File: src/rtl/if_stage.sv
// Instruction-fetch stage: owns the program counter, drives the instruction-memory
// address and captures the fetched word into the IF/ID pipeline register.
module if_stage #(
    parameter logic [31:0] RESET_PC  = 32'h0000_0000,
    parameter logic [31:0] NOP_INSTR = 32'h0000_0000
) (
    input  logic        clk,
    input  logic        rst,
    input  logic        stall,
    input  logic        redirect,
    input  logic [31:0] redirect_pc,
    output logic [31:0] imem_addr,
    input  logic [31:0] imem_data,
    output logic [31:0] if_id_instr,
    output logic [31:0] if_id_pc,
    output logic [31:0] if_id_pc4,
    output logic        if_id_valid,
    output logic [31:0] pc
);

    typedef enum logic [1:0] {
        MODE_RESET,
        MODE_FLUSH,
        MODE_HOLD,
        MODE_ADVANCE
    } mode_t;

    // Sequential PC increment; wraps modulo 2^32 with no carry out.
    function automatic logic [31:0] pc_add4(input logic [31:0] a);
        return a + 32'd4;
    endfunction

    // Instructions are word aligned, so the two low address bits are forced to zero.
    function automatic logic [31:0] word_align(input logic [31:0] a);
        return a & 32'hFFFF_FFFC;
    endfunction

    mode_t       mode;
    logic [31:0] pc_p0;
    logic [31:0] pc4_p0;
    logic [31:0] target_p0;

    logic [31:0] instr_p1;
    logic [31:0] pc_p1;
    logic [31:0] pc4_p1;
    logic        vld_p1;

    assign pc4_p0    = pc_add4(pc_p0);
    assign target_p0 = word_align(redirect_pc);
    assign imem_addr = pc_p0;
    assign pc        = pc_p0;

    // Redirect outranks stall so a wrong-path fetch is squashed even while decode is held.
    always_comb begin
        mode = MODE_ADVANCE;
        if (rst) begin
            mode = MODE_RESET;
        end else if (redirect) begin
            mode = MODE_FLUSH;
        end else if (stall) begin
            mode = MODE_HOLD;
        end
    end

    // ---- p0 -> p1: PC update and IF/ID capture ----
    always_ff @(posedge clk) begin
        case (mode)
            MODE_RESET: begin
                pc_p0    <= word_align(RESET_PC);
                instr_p1 <= NOP_INSTR;
                pc_p1    <= 32'd0;
                pc4_p1   <= 32'd0;
                vld_p1   <= 1'b0;
            end
            MODE_FLUSH: begin
                pc_p0    <= target_p0;
                instr_p1 <= NOP_INSTR;
                vld_p1   <= 1'b0;
            end
            MODE_HOLD: begin
                pc_p0    <= pc_p0;
                instr_p1 <= instr_p1;
                pc_p1    <= pc_p1;
                pc4_p1   <= pc4_p1;
                vld_p1   <= vld_p1;
            end
            default: begin
                pc_p0    <= pc4_p0;
                instr_p1 <= imem_data;
                pc_p1    <= pc_p0;
                pc4_p1   <= pc4_p0;
                vld_p1   <= 1'b1;
            end
        endcase
    end

    assign if_id_instr = instr_p1;
    assign if_id_pc    = pc_p1;
    assign if_id_pc4   = pc4_p1;
    assign if_id_valid = vld_p1;

endmodule

File: config.mk
export PLATFORM = asap7
export DESIGN_NAME = if_stage
export DESIGN_NICKNAME = d
export VERILOG_FILES = /design/src/rtl/if_stage.sv
export SDC_FILE = /design/constraint.sdc
export NUM_CORES = 1
export LEC_CHECK = 0
export ABC_AREA = 1
export BUFFER_PORTS_ARGS = -buffer_cell BUFx2_ASAP7_75t_R
export CAP_MARGIN = 20
export CORE_ASPECT_RATIO = 0.7
export CORE_MARGIN = 0.5
export CORE_UTILIZATION = 35
export CORNER = WC
export CTS_CLUSTER_DIAMETER = 30
export CTS_CLUSTER_SIZE = 24
export DETAILED_ROUTE_END_ITERATION = 8
export HOLD_SLACK_MARGIN = 15.0
export SLEW_MARGIN = 0
export SYNTH_ARGS = -nofsm -noshare
export SYNTH_HDL_FRONTEND = slang
export SYNTH_SLANG_ARGS = --single-unit
File: constraint.sdc
# times in ps, capacitances in fF
create_clock -name clk -period 930 [get_ports clk]
set_clock_uncertainty 20 [all_clocks]
set_input_delay 186 -clock clk [delete_from_list [all_inputs] [get_ports clk]]
set_output_delay 186 -clock clk [all_outputs]
set_load 5 [all_outputs]
# Word level (Yosys, flattened, before mapping)
# Cells that the tools add are included.
dict set report totals {
  ff_bits 129
  inputBits 68
  output_inout_bits 161
}
dict set report op_classes {
  n_eq_ne 2
  muxes 8
  addsub 1
  reduce_logical 3
}
# op count
set ops {}
lappend ops {{case mux 32 bit (2 select lines)} 3}
lappend ops {{case mux 32 bit (3 select lines)} 1}
lappend ops {{adder 32 x 3 -> 32 bit (second input constant)} 1}
lappend ops {{two-way mux 2 bit} 2}
lappend ops {{OR reduction 2 bit} 2}
lappend ops {{== test 2 x 1 -> 1 bit (second input constant)} 1}
lappend ops {{== test 2 bit (second input constant)} 1}
lappend ops {{logical NOT 2 bit} 1}
lappend ops {{case mux 1 bit (2 select lines)} 1}
lappend ops {{two-way mux 1 bit} 1}

# Depth between registers and ports, before layout
# Gate-level depths: netlist of run 1.
dict set report logic_depth {
  ltp_word 6
  mapped_depth 8
  depth_no_buf 8
}

# Worst setup path before layout of run 1
# Ideal clock, no wire load.
dict set report synth_path {
  kind {input port to flip-flop}
  from {in stall}
  to {reg pc4_p1[2], in the netlist if_id_pc4[2]}
  t_arrival_ps 415.2
  path_slack_ps 467.2
  t_required_ps 882.4
  path_buffers 3
  cell_stages 7
  cell_sequence {INVx1 AO21x1 BUFx3 INVx2 BUFx2 AO32x1 BUFx2}
}
dict set report synth_via {
  elab_chain_len 6
  word_cells_on_any_way 8
  cone_classes {eq/ne (2); mux (4); reduce/logical (2)}
}
# element line
set synth_lines {}
lappend synth_lines {{from (decl)} 9} ;# input logic stall,
lappend synth_lines {{two-way mux 1 bit *} 60} ;# end else if (stall) begin
lappend synth_lines {{two-way mux 2 bit *} 58} ;# end else if (redirect) begin
lappend synth_lines {{two-way mux 2 bit *} 56} ;# if (rst) begin
lappend synth_lines {{== test 2 bit / == test 2 x 1 -> 1 bit (equally long branches)} 67} ;# case (mode)
lappend synth_lines {{OR reduction 2 bit (no line)} --}
lappend synth_lines {{case mux 32 bit (2 select lines)} 67}
lappend synth_lines {{to (signal assigned)} 84} ;# pc4_p1 <= pc4_p1;
lappend synth_lines {{to (signal assigned)} 91} ;# pc4_p1 <= pc4_p0;
lappend synth_lines {{to (decl)} 45} ;# logic [31:0] pc4_p1;
# Every way passes the cells marked *; elsewhere a longest branch is shown, timed or not.
# A chain may end at the register's enable or synchronous reset.

# Worst setup path in the final report of run 1
dict set report layout_path {
  from {reg pc_p0[18], in the netlist imem_addr[18]}
  to {out imem_addr[18]}
}
# element line
set layout_lines {}
lappend layout_lines {{from (decl)} 39} ;# logic [31:0] pc_p0;
lappend layout_lines {{from (signal assigned)} 69} ;# pc_p0 <= word_align(RESET_PC);
lappend layout_lines {{from (signal assigned)} 76} ;# pc_p0 <= target_p0;
lappend layout_lines {{from (signal assigned)} 81} ;# pc_p0 <= pc_p0;
lappend layout_lines {{to (decl)} 12} ;# output logic [31:0] imem_addr,
# No word-level cell between the ends.

==> impl_metrics.env, run 1 <==
export IMPL_hold_ws_ps=57.11
export IMPL_num_io_pins=229
export IMPL_setup_viol=0
export IMPL_cts_setup_buffers=0
export IMPL_cp_end_kind="output pin"
export IMPL_coreArea_um2=244.2
export IMPL_multi_input_area_um2=37.82
export IMPL_grt_max_degree=66
export IMPL_period_share_pct=60.12
export IMPL_ant_nets=0
export IMPL_vias_per_cell=6.657
export IMPL_insertion_delay_ps=125
export IMPL_synth_seq_area_share_pct=40.88
export IMPL_syn_to_final_growth_pct=19.96
export IMPL_netlist_instances=711
export IMPL_initial_core_util_pct=35.92
export IMPL_firstDrtPassIters=3
export IMPL_dp_cells=935
export IMPL_total_leakage_power_nw=1300
export IMPL_drt_wirelength_per_cell_um=2.117
export IMPL_placed_area_um2=99.80
export IMPL_cts_resized=0
export IMPL_finalPower_uw=331.8
export IMPL_n_fill_cell=1294
export IMPL_numCtsBuffers=17
export IMPL_final_hold_violation_count=0
export IMPL_drive_above_1_share_pct=33.87
export IMPL_finalSetupTns_ps=0
export IMPL_drc=0
export IMPL_required_ps=724
export IMPL_globalplace_congestion=0.5461
export IMPL_nets=926
export IMPL_cp_arrival_ps=353
export IMPL_max_cap_violations=0
export IMPL_io_buffer_count=218
export IMPL_h_tree_depth=4
export IMPL_grt_pass1_wl_um=3059
export IMPL_vias=6437
export IMPL_grt_overflow=0
export IMPL_finalMaxSlewViolations=0
export IMPL_min_path_type="flip-flop to flip-flop"
export IMPL_fin_cells=967
export IMPL_peakVddDrop_v=0.001060
export IMPL_cts_hold_buf=0
export IMPL_syn_area_per_cell_um2=0.1234
export IMPL_fin_crit_ps=559.1
export IMPL_crit_fanout=5
export IMPL_ys_ff_latch=123
export IMPL_design_area_um2=105.3
export IMPL_yosys_warnings=1
export IMPL_cp_start_kind="flip-flop"
export IMPL_crit_type="flip-flop to output pin"
export IMPL_register_area_um2=35.87
export IMPL_tritoncts="done"
export IMPL_antenna_cells=0
export IMPL_clk_pin_slew_ps=24
export IMPL_synth_top_cell_area_share_pct=40.88
export IMPL_outcome="finished, final reports clean"
export IMPL_fp_dieH_um=14.25
export IMPL_cts_max_path_buffers=2
export IMPL_power_density_mw_per_mm2=3153
export IMPL_syn_area_um2=87.74
export IMPL_rows=48
export IMPL_synth_most_common_cell="INVx1"
export IMPL_root_buffer="BUFx4"
export IMPL_slew_headroom_pct=18.52
export IMPL_fmax_ghz=1.788
export IMPL_async_reset_ff_share_pct=0
export IMPL_synth_flop_cell="DFFHQNx1"
export IMPL_synthTopCellsByCount="INVx1 (138), DFFHQNx1 (123), BUFx2 (103)"
export IMPL_yosysTopAreaCell="DFFHQNx1"
export IMPL_dp_hpwl_um=1535
export IMPL_synth_area_leaders="DFFHQNx1 (41%), BUFx2 (8.6%), INVx1 (6.9%), NAND2x1 (5.4%), AO22x1 (4.9%)"
export IMPL_rsz0062_at_grt="no"
export IMPL_clock_sinks=123
export IMPL_ys_types=28
export IMPL_grt_usage_pct=8.882
export IMPL_worst_slew_pin_transition_ps=260.7
export IMPL_die_x_um=19.92
export IMPL_wl_um=2047
export IMPL_dieArea_um2=283.9
export IMPL_grt_pass1_vias=5911
export IMPL_drt_iter0_markers=121
-- report_power, final --
part / switching (mW) / internal (mW) / total, mW
clock: 0.0555 / 0.0843 / 0.140
combinational: 0.0359 / 0.0181 / 0.0549
sequential: 0.00555 / 0.131 / 0.137
-- stage by stage --
stage / setup slack, ps / util, %
after CTS: 367.3 / 43.09
after detailed placement: 272.2 / 40.86
after floorplan: 467.3 / -
after global routing: 353.4 / 43.09
after global placement: 275.9 / 40.86
final: 370.9 / 43.09
-- area by class of cell --
cell class                      instances  area share, %
Clock buffer                           22          4.308
Tie cell                                8         0.3325
Multi-Input combinational cell        339          35.93
Tap cell                               96          2.660
Clock inverter                         10         0.8727
Inverter                              143          6.026
Timing Repair Buffer                  226          15.79
Sequential cell                       123          34.08
-- path summary, 6_finish.rpt --
kind                   end  slack (ps)          start  depth (start not counted)
max          imem_addr[18]         371  imem_addr[18]                          2
min           if_id_pc4[9]          57   if_id_pc4[9]                          1
max reg2reg  if_id_pc4[18]         489  imem_addr[14]                          7
min reg2reg   if_id_pc4[9]          57   if_id_pc4[9]                          1
-- state kept, by name, indices dropped and copies added, names as in the netlist --
| name | count |
|---|---|
| if_id_instr | 32 |
| if_id_pc4 | 30 |
| if_id_pc | 30 |
| imem_addr | 30 |
| if_id_valid | 1 |
-- worst max-delay path, stage by stage, from the launching register on --
cell,delay (ps)
DFFHQNx1,113
INVx1,58
BUFx2,58
-- cell usage in the layout (no fill, tap or decap), types with 5 or more instances in the layout --
cell      Yosys  final
AO32x1       33     33
OAI21x1      26     26
NOR2x1       42     42
TIELOx1       1      8
BUFx10        0     19
INVx1       138    138
NAND3x1      17     17
BUFx2       103    222
INVx3         1      5
AOI21x1      33     33
AND2x2       10     10
NAND2x2       9      9
AO21x1       13     12
NAND2x1      54     54
AOI22x1       9      9
AO22x1       33     33
AND3x1       24     24
INVx5         0      5
OAI22x1      16     16
DFFHQNx1    123    123
NOR2x2        5      5
-- kinds of logic (layout without fill, tap and decap cells) --
logic type	count (synthesis)	after routing	synth area share [%]
AOI/OAI and AO/OA	170	170	23.58
buffers and inverters	248	401	15.99
and+or+nand+nor	168	168	19.33
other	1	8	0.04985
DFF	123	123	40.88
xor gates and xnor gates	1	1	0.1828
-- per-layer routing --
layer | vias up | routed length [um] | part of all wire (%) | track usage (%)
M6 | 0 | 0 | 0 | 0
M3 | 420 | 742 | 36 | 13.29
M2 | 3356 | 946 | 46 | 23.42
M5 | 0 | 110 | 5.4 | 2.886
M7 | - | 0 | 0 | 0
M4 | 133 | 249 | 12 | 4.571
M1 | 2528 | - | - | -
Power figures use the tool's default switching activity.
==> run 2, diff against run 1 <==
==> constraint.sdc (replaced) <==
# times in ps, capacitances in fF
create_clock -name clk -period 480 [get_ports clk]
set_clock_uncertainty 20 [all_clocks]
set_input_delay 96 -clock clk [delete_from_list [all_inputs] [get_ports clk]]
set_output_delay 96 -clock clk [all_outputs]
set_load 5 [all_outputs]
==> impl_metrics.env, run 2 (synthesized netlist as in run 1, its figures left out) <==
export IMPL_outcome="finished, final reports clean"
export IMPL_h_tree_depth=4
export IMPL_drt_wirelength_per_cell_um=1.957
export IMPL_cts_max_path_buffers=2
export IMPL_drt_iter0_markers=115
export IMPL_pre_cts_ws_ps=42.84
export IMPL_io_buffer_count=218
export IMPL_die_x_um=19.92
export IMPL_cp_arrival_ps=351
export IMPL_r2r_start="imem_addr[13]"
export IMPL_root_buffer="BUFx4"
export IMPL_finalSetupTns_ps=0
export IMPL_final_hold_violation_count=0
export IMPL_max_cap_violations=0
export IMPL_hold_end="imem_addr[9]"
export IMPL_required_ps=364
export IMPL_ant_nets=0
export IMPL_mostFrequentLayoutCell="BUFx2"
export IMPL_reg2regPathDepth=7
export IMPL_n_fill_cell=1321
export IMPL_finalMaxSlewViolations=0
export IMPL_crit_type="flip-flop to output pin"
export IMPL_wl_m4_um=255
export IMPL_regToRegEndpoint="if_id_pc4[18]"
export IMPL_syn_to_final_growth_pct=31.94
export IMPL_hold_start="rst"
export IMPL_insertion_delay_ps=126
export IMPL_rsz0062_at_grt="no"
export IMPL_fp_dieH_um=14.25
export IMPL_fin_crit_ps=467.1
export IMPL_worst_slew_pin_transition_ps=198.4
export IMPL_slew_headroom_pct=38.00
export IMPL_tritoncts="done"
export IMPL_fmax_ghz=2.141
export IMPL_grt_overflow=0
export IMPL_grt_usage_pct=9.323
export IMPL_period_share_pct=97.32
export IMPL_placed_area_um2=100.8
export IMPL_numCtsBuffers=17
export IMPL_power_density_mw_per_mm2=5913
export IMPL_wl_um=2151
export IMPL_drc=0
export IMPL_setup_viol=0
export IMPL_rows=48
export IMPL_drive_above_1_share_pct=42.57
export IMPL_peakVddDrop_v=0.002020
export IMPL_min_path_type="input pin to flip-flop"
export IMPL_coreArea_um2=244.2
export IMPL_globalplace_congestion=0.5477
export IMPL_reg2reg_setup_slack_ps=50
export IMPL_dieArea_um2=283.9
export IMPL_firstDrtPassIters=4
export IMPL_vias_per_cell=6.428
export IMPL_nets=1058
export IMPL_final_cell_mix="BUFx2 (349), INVx1 (138), DFFHQNx1 (123), NAND2x1 (54), NOR2x1 (42)"
export IMPL_clk_pin_slew_ps=23
export IMPL_antenna_cells=0
export IMPL_grt_max_degree=63
export IMPL_largest_reg_flops=32
export IMPL_num_io_pins=229
export IMPL_clock_sinks=123
export IMPL_hold_ws_ps=27.07
export IMPL_dp_hpwl_um=1593
export IMPL_setup_ws_ps=12.88
export IMPL_cp_start_kind="flip-flop"
export IMPL_grt_pass1_vias=6460
export IMPL_grt_pass1_wl_um=3225
export IMPL_wl_m3_um=808
export IMPL_total_leakage_power_nw=1454
export IMPL_initial_core_util_pct=35.92
export IMPL_cp_end_kind="output pin"
export IMPL_crit_fanout=6
export IMPL_hold_path_depth=4
export IMPL_vias=7064
export IMPL_design_area_um2=115.8
export IMPL_routedLengthm2_um=985
==> run 2: cell types whose count changed in the layout (fill, tap and decap cells not counted), moves of 2 or more <==
cell	delta
BUFx24	+2
BUFx2	+127
BUFx6f	+4
INVx6	+2
INVx5	-3
BUFx3	+3
==> run 2: report_power, final <==
group | internal, mW | switching [mW] | leakage (nW) | total, mW
clock network | 0.190 | 0.109 | 124 | 0.298
registers | 0.254 | 0.00974 | 326 | 0.264
logic | 0.0463 | 0.0748 | 1000 | 0.122
total | 0.490 | 0.193 | 1450 | 0.685
==> run 2: worst max path at each step <==
stage | from | end | slack, ps | cells past startpoint
floorplan | imem_addr[2] | if_id_pc4[18] | 84 | 7
finish | imem_addr[21] | imem_addr[21] | 13 | 2
global route | imem_addr[24] | imem_addr[24] | 0.05 | 2
global placement | rst | if_id_pc4[15] | 42 | 6
CTS | imem_addr[18] | pc[18] | -4 | 3
detailed placement | rst | if_id_pc4[18] | 43 | 6
==> run 2: layer usage <==
layer	up-vias	global-route usage, %
M1	2792	-
M2	3643	24.65
M3	497	14.59
M4	130	4.181
M5	2	2.707
M6	0	0
M7	-	0
==> run 2: final cells by class <==
cell class / instances / area (um2) / area share, %
multi-input cells: 339 / 37.82 / 32.67
flip-flops and latches: 123 / 35.87 / 30.98
repair buffers: 358 / 26.54 / 22.92
inverters: 143 / 6.342 / 5.479
clock buffers: 24 / 5.278 / 4.559
well taps: 96 / 2.799 / 2.418
clock inverters: 8 / 0.7727 / 0.6675
tie cells: 8 / 0.3499 / 0.3023
==> run 2: worst max-delay path: stages (launching register included) <==
cell,delay (ps)
DFFHQNx1,117
INVx1,52
BUFx2,56
==> run 2: timing repair <==
item / CTS / global route
hold buffers: 117 / 3
setup buffers: 1 / 1
setup endpoints to repair: 4 / 2
hold endpoints to repair: 60 / 3
resized for setup: 2 / 2
==> run 2: metrics by stage <==
stage               cells  total power, mW  utilization, %
finish               1099           0.6845           47.40
global route         1099           0.7032           47.40
CTS                  1095           0.6880           47.27
detailed placement    945           0.3805           41.25
global placement      945           0.3802           41.25
floorplan             718           0.3547               -
==> run 3, diff against run 2 <==
--- a/config.mk
+++ b/config.mk
@@ -6,7 +6,7 @@
 export NUM_CORES = 1
 export LEC_CHECK = 0
 export ABC_AREA = 1
-export BUFFER_PORTS_ARGS = -buffer_cell BUFx2_ASAP7_75t_R
+export BUFFER_PORTS_ARGS = -buffer_cell BUFx4_ASAP7_75t_R
 export CAP_MARGIN = 20
 export CORE_ASPECT_RATIO = 0.7
 export CORE_MARGIN = 0.5
==> impl_metrics.env, run 3 (synthesized netlist as in run 1, its figures left out) <==
export IMPL_final_hold_violation_count=0
export IMPL_dieArea_um2=283.9
export IMPL_max_cap_violations=0
export IMPL_antenna_cells=0
export IMPL_outcome="finished, final reports clean"
export IMPL_firstDrtPassIters=4
export IMPL_cp_arrival_ps=349
export IMPL_power_density_mw_per_mm2=5784
export IMPL_rsz0062_at_grt="no"
export IMPL_grt_pass1_vias=6272
export IMPL_grt_overflow=0
export IMPL_drive_above_1_share_pct=39.30
export IMPL_routedLengthm2_um=999
export IMPL_period_share_pct=96.87
export IMPL_ant_nets=0
export IMPL_finalMaxSlewViolations=0
export IMPL_root_buffer="BUFx4"
export IMPL_crit_type="flip-flop to output pin"
export IMPL_timing_critical_path_buf_inv=2
export IMPL_crit_fanout=6
export IMPL_worst_path_max_delay_cell="DFFHQNx1"
export IMPL_syn_to_final_growth_pct=33.80
export IMPL_insertion_delay_ps=124
export IMPL_numCtsBuffers=17
export IMPL_mostFrequentLayoutCell="BUFx4"
export IMPL_critPathLaunch="imem_addr[26]"
export IMPL_cp_end_kind="output pin"
export IMPL_slew_headroom_pct=34.15
export IMPL_globalplace_congestion=0.5567
export IMPL_h_tree_depth=4
export IMPL_num_io_pins=229
export IMPL_peakVddDrop_v=0.002373
export IMPL_vias_per_cell=6.533
export IMPL_finalSetupTns_ps=0
export IMPL_wl_m4_um=218
export IMPL_final_cell_mix="BUFx4 (219), INVx1 (136), DFFHQNx1 (122), BUFx2 (78), NAND2x1 (54)"
export IMPL_worst_slew_pin_transition_ps=210.7
export IMPL_r2r_start="imem_addr[11]"
export IMPL_largest_reg_flops=32
export IMPL_clk_pin_slew_ps=21
export IMPL_cp_start_kind="flip-flop"
export IMPL_grt_max_degree=61
export IMPL_grt_pass1_wl_um=3174
export IMPL_fin_crit_ps=465.0
export IMPL_initial_core_util_pct=35.92
export IMPL_rows=48
export IMPL_clock_sinks=123
export IMPL_min_path_type="input pin to flip-flop"
export IMPL_design_area_um2=117.4
export IMPL_hold_ws_ps=22.13
export IMPL_critPathMaxStageDelay_ps=113
export IMPL_hold_start="imem_data[23]"
export IMPL_grt_usage_pct=9.153
export IMPL_wl_m3_um=832
export IMPL_wl_um=2141
export IMPL_path_delay_family="flip-flops"
export IMPL_total_leakage_power_nw=1667
export IMPL_path_cells="INVx1, BUFx4"
export IMPL_die_x_um=19.92
export IMPL_fmax_ghz=2.151
export IMPL_tritoncts="done"
export IMPL_cts_max_path_buffers=2
export IMPL_nets=999
export IMPL_dp_hpwl_um=1593
export IMPL_finalPower_uw=679.1
export IMPL_placed_area_um2=107.1
export IMPL_io_buffer_count=218
export IMPL_drt_iter0_markers=131
export IMPL_required_ps=364
export IMPL_vias=6794
export IMPL_fp_dieH_um=14.25
export IMPL_setup_viol=0
export IMPL_drc=0
export IMPL_drt_wirelength_per_cell_um=2.059
export IMPL_coreArea_um2=244.2
run 3: changes by cell type in the layout (fill, tap and decap cells not counted), moves of 3 or more:
cell,before,now
BUFx2,349,78
BUFx4,1,219
BUFx3,5,2
BUFx6f,5,2
INVx3,4,7
INVx6,3,0
run 3: worst paths after layout:
check,depth (start not counted),to,slack [ps]
hold reg to reg,1,if_id_pc4[17],57
setup reg to reg,7,if_id_pc4[18],50
hold / removal,3,if_id_instr[23],22
setup / recovery,2,pc[26],15
run 3: timing repair:
item	4_1_cts	5_1_grt
cloned	0	0
setup buffers	1	0
setup endpoints to repair	2	8
endpoints found under the hold margin	58	4
resized for setup	0	3
hold buffers	58	4
run 3: routing by layer:
metal | share of wire (%) | vias to the layer above | GRT usage [%]
M7 | 0 | - | 0
M6 | 0 | 0 | 0
M5 | 4.3 | 0 | 2.499
M4 | 10 | 126 | 3.902
M3 | 39 | 407 | 14.52
M2 | 47 | 3587 | 24.33
M1 | - | 2674 | -
run 3: final cells by class:
cell class / instances / area, um2
Clock buffer: 25 / 5.220
Clock inverter: 7 / 0.5395
Fill cell: 1319 / 126.8
Inverter: 143 / 6.371
Multi-Input combinational cell: 339 / 37.82
Sequential cell: 123 / 35.88
Tap cell: 96 / 2.799
Tie cell: 8 / 0.3499
Timing Repair Buffer: 299 / 28.42
run 3: worst register-to-register path: stages (launching register included):
cell and delay, ps:
DFFHQNx1 116, NOR2x2 46, NAND2x1 40, NOR2x1 47, NAND2x2 51, AND2x4 44
NOR2x1 16, OAI22x1 22
run 3: report_power, final:
group	internal, mW	switching [mW]
clock network	0.183	0.102
registers	0.254	0.00993
logic	0.0551	0.0729
total	0.492	0.185
run 3: stage by stage:
stage	worst slack, ps	utilization, %	cells
4_1_cts	3.924	47.96	1037
3_5_place_dp	61.52	43.84	946
5_1_grt	0.1701	48.07	1040
3_3_place_gp	62.92	43.84	946
2_1_floorplan	83.62	-	718
6_report	15.04	48.07	1040
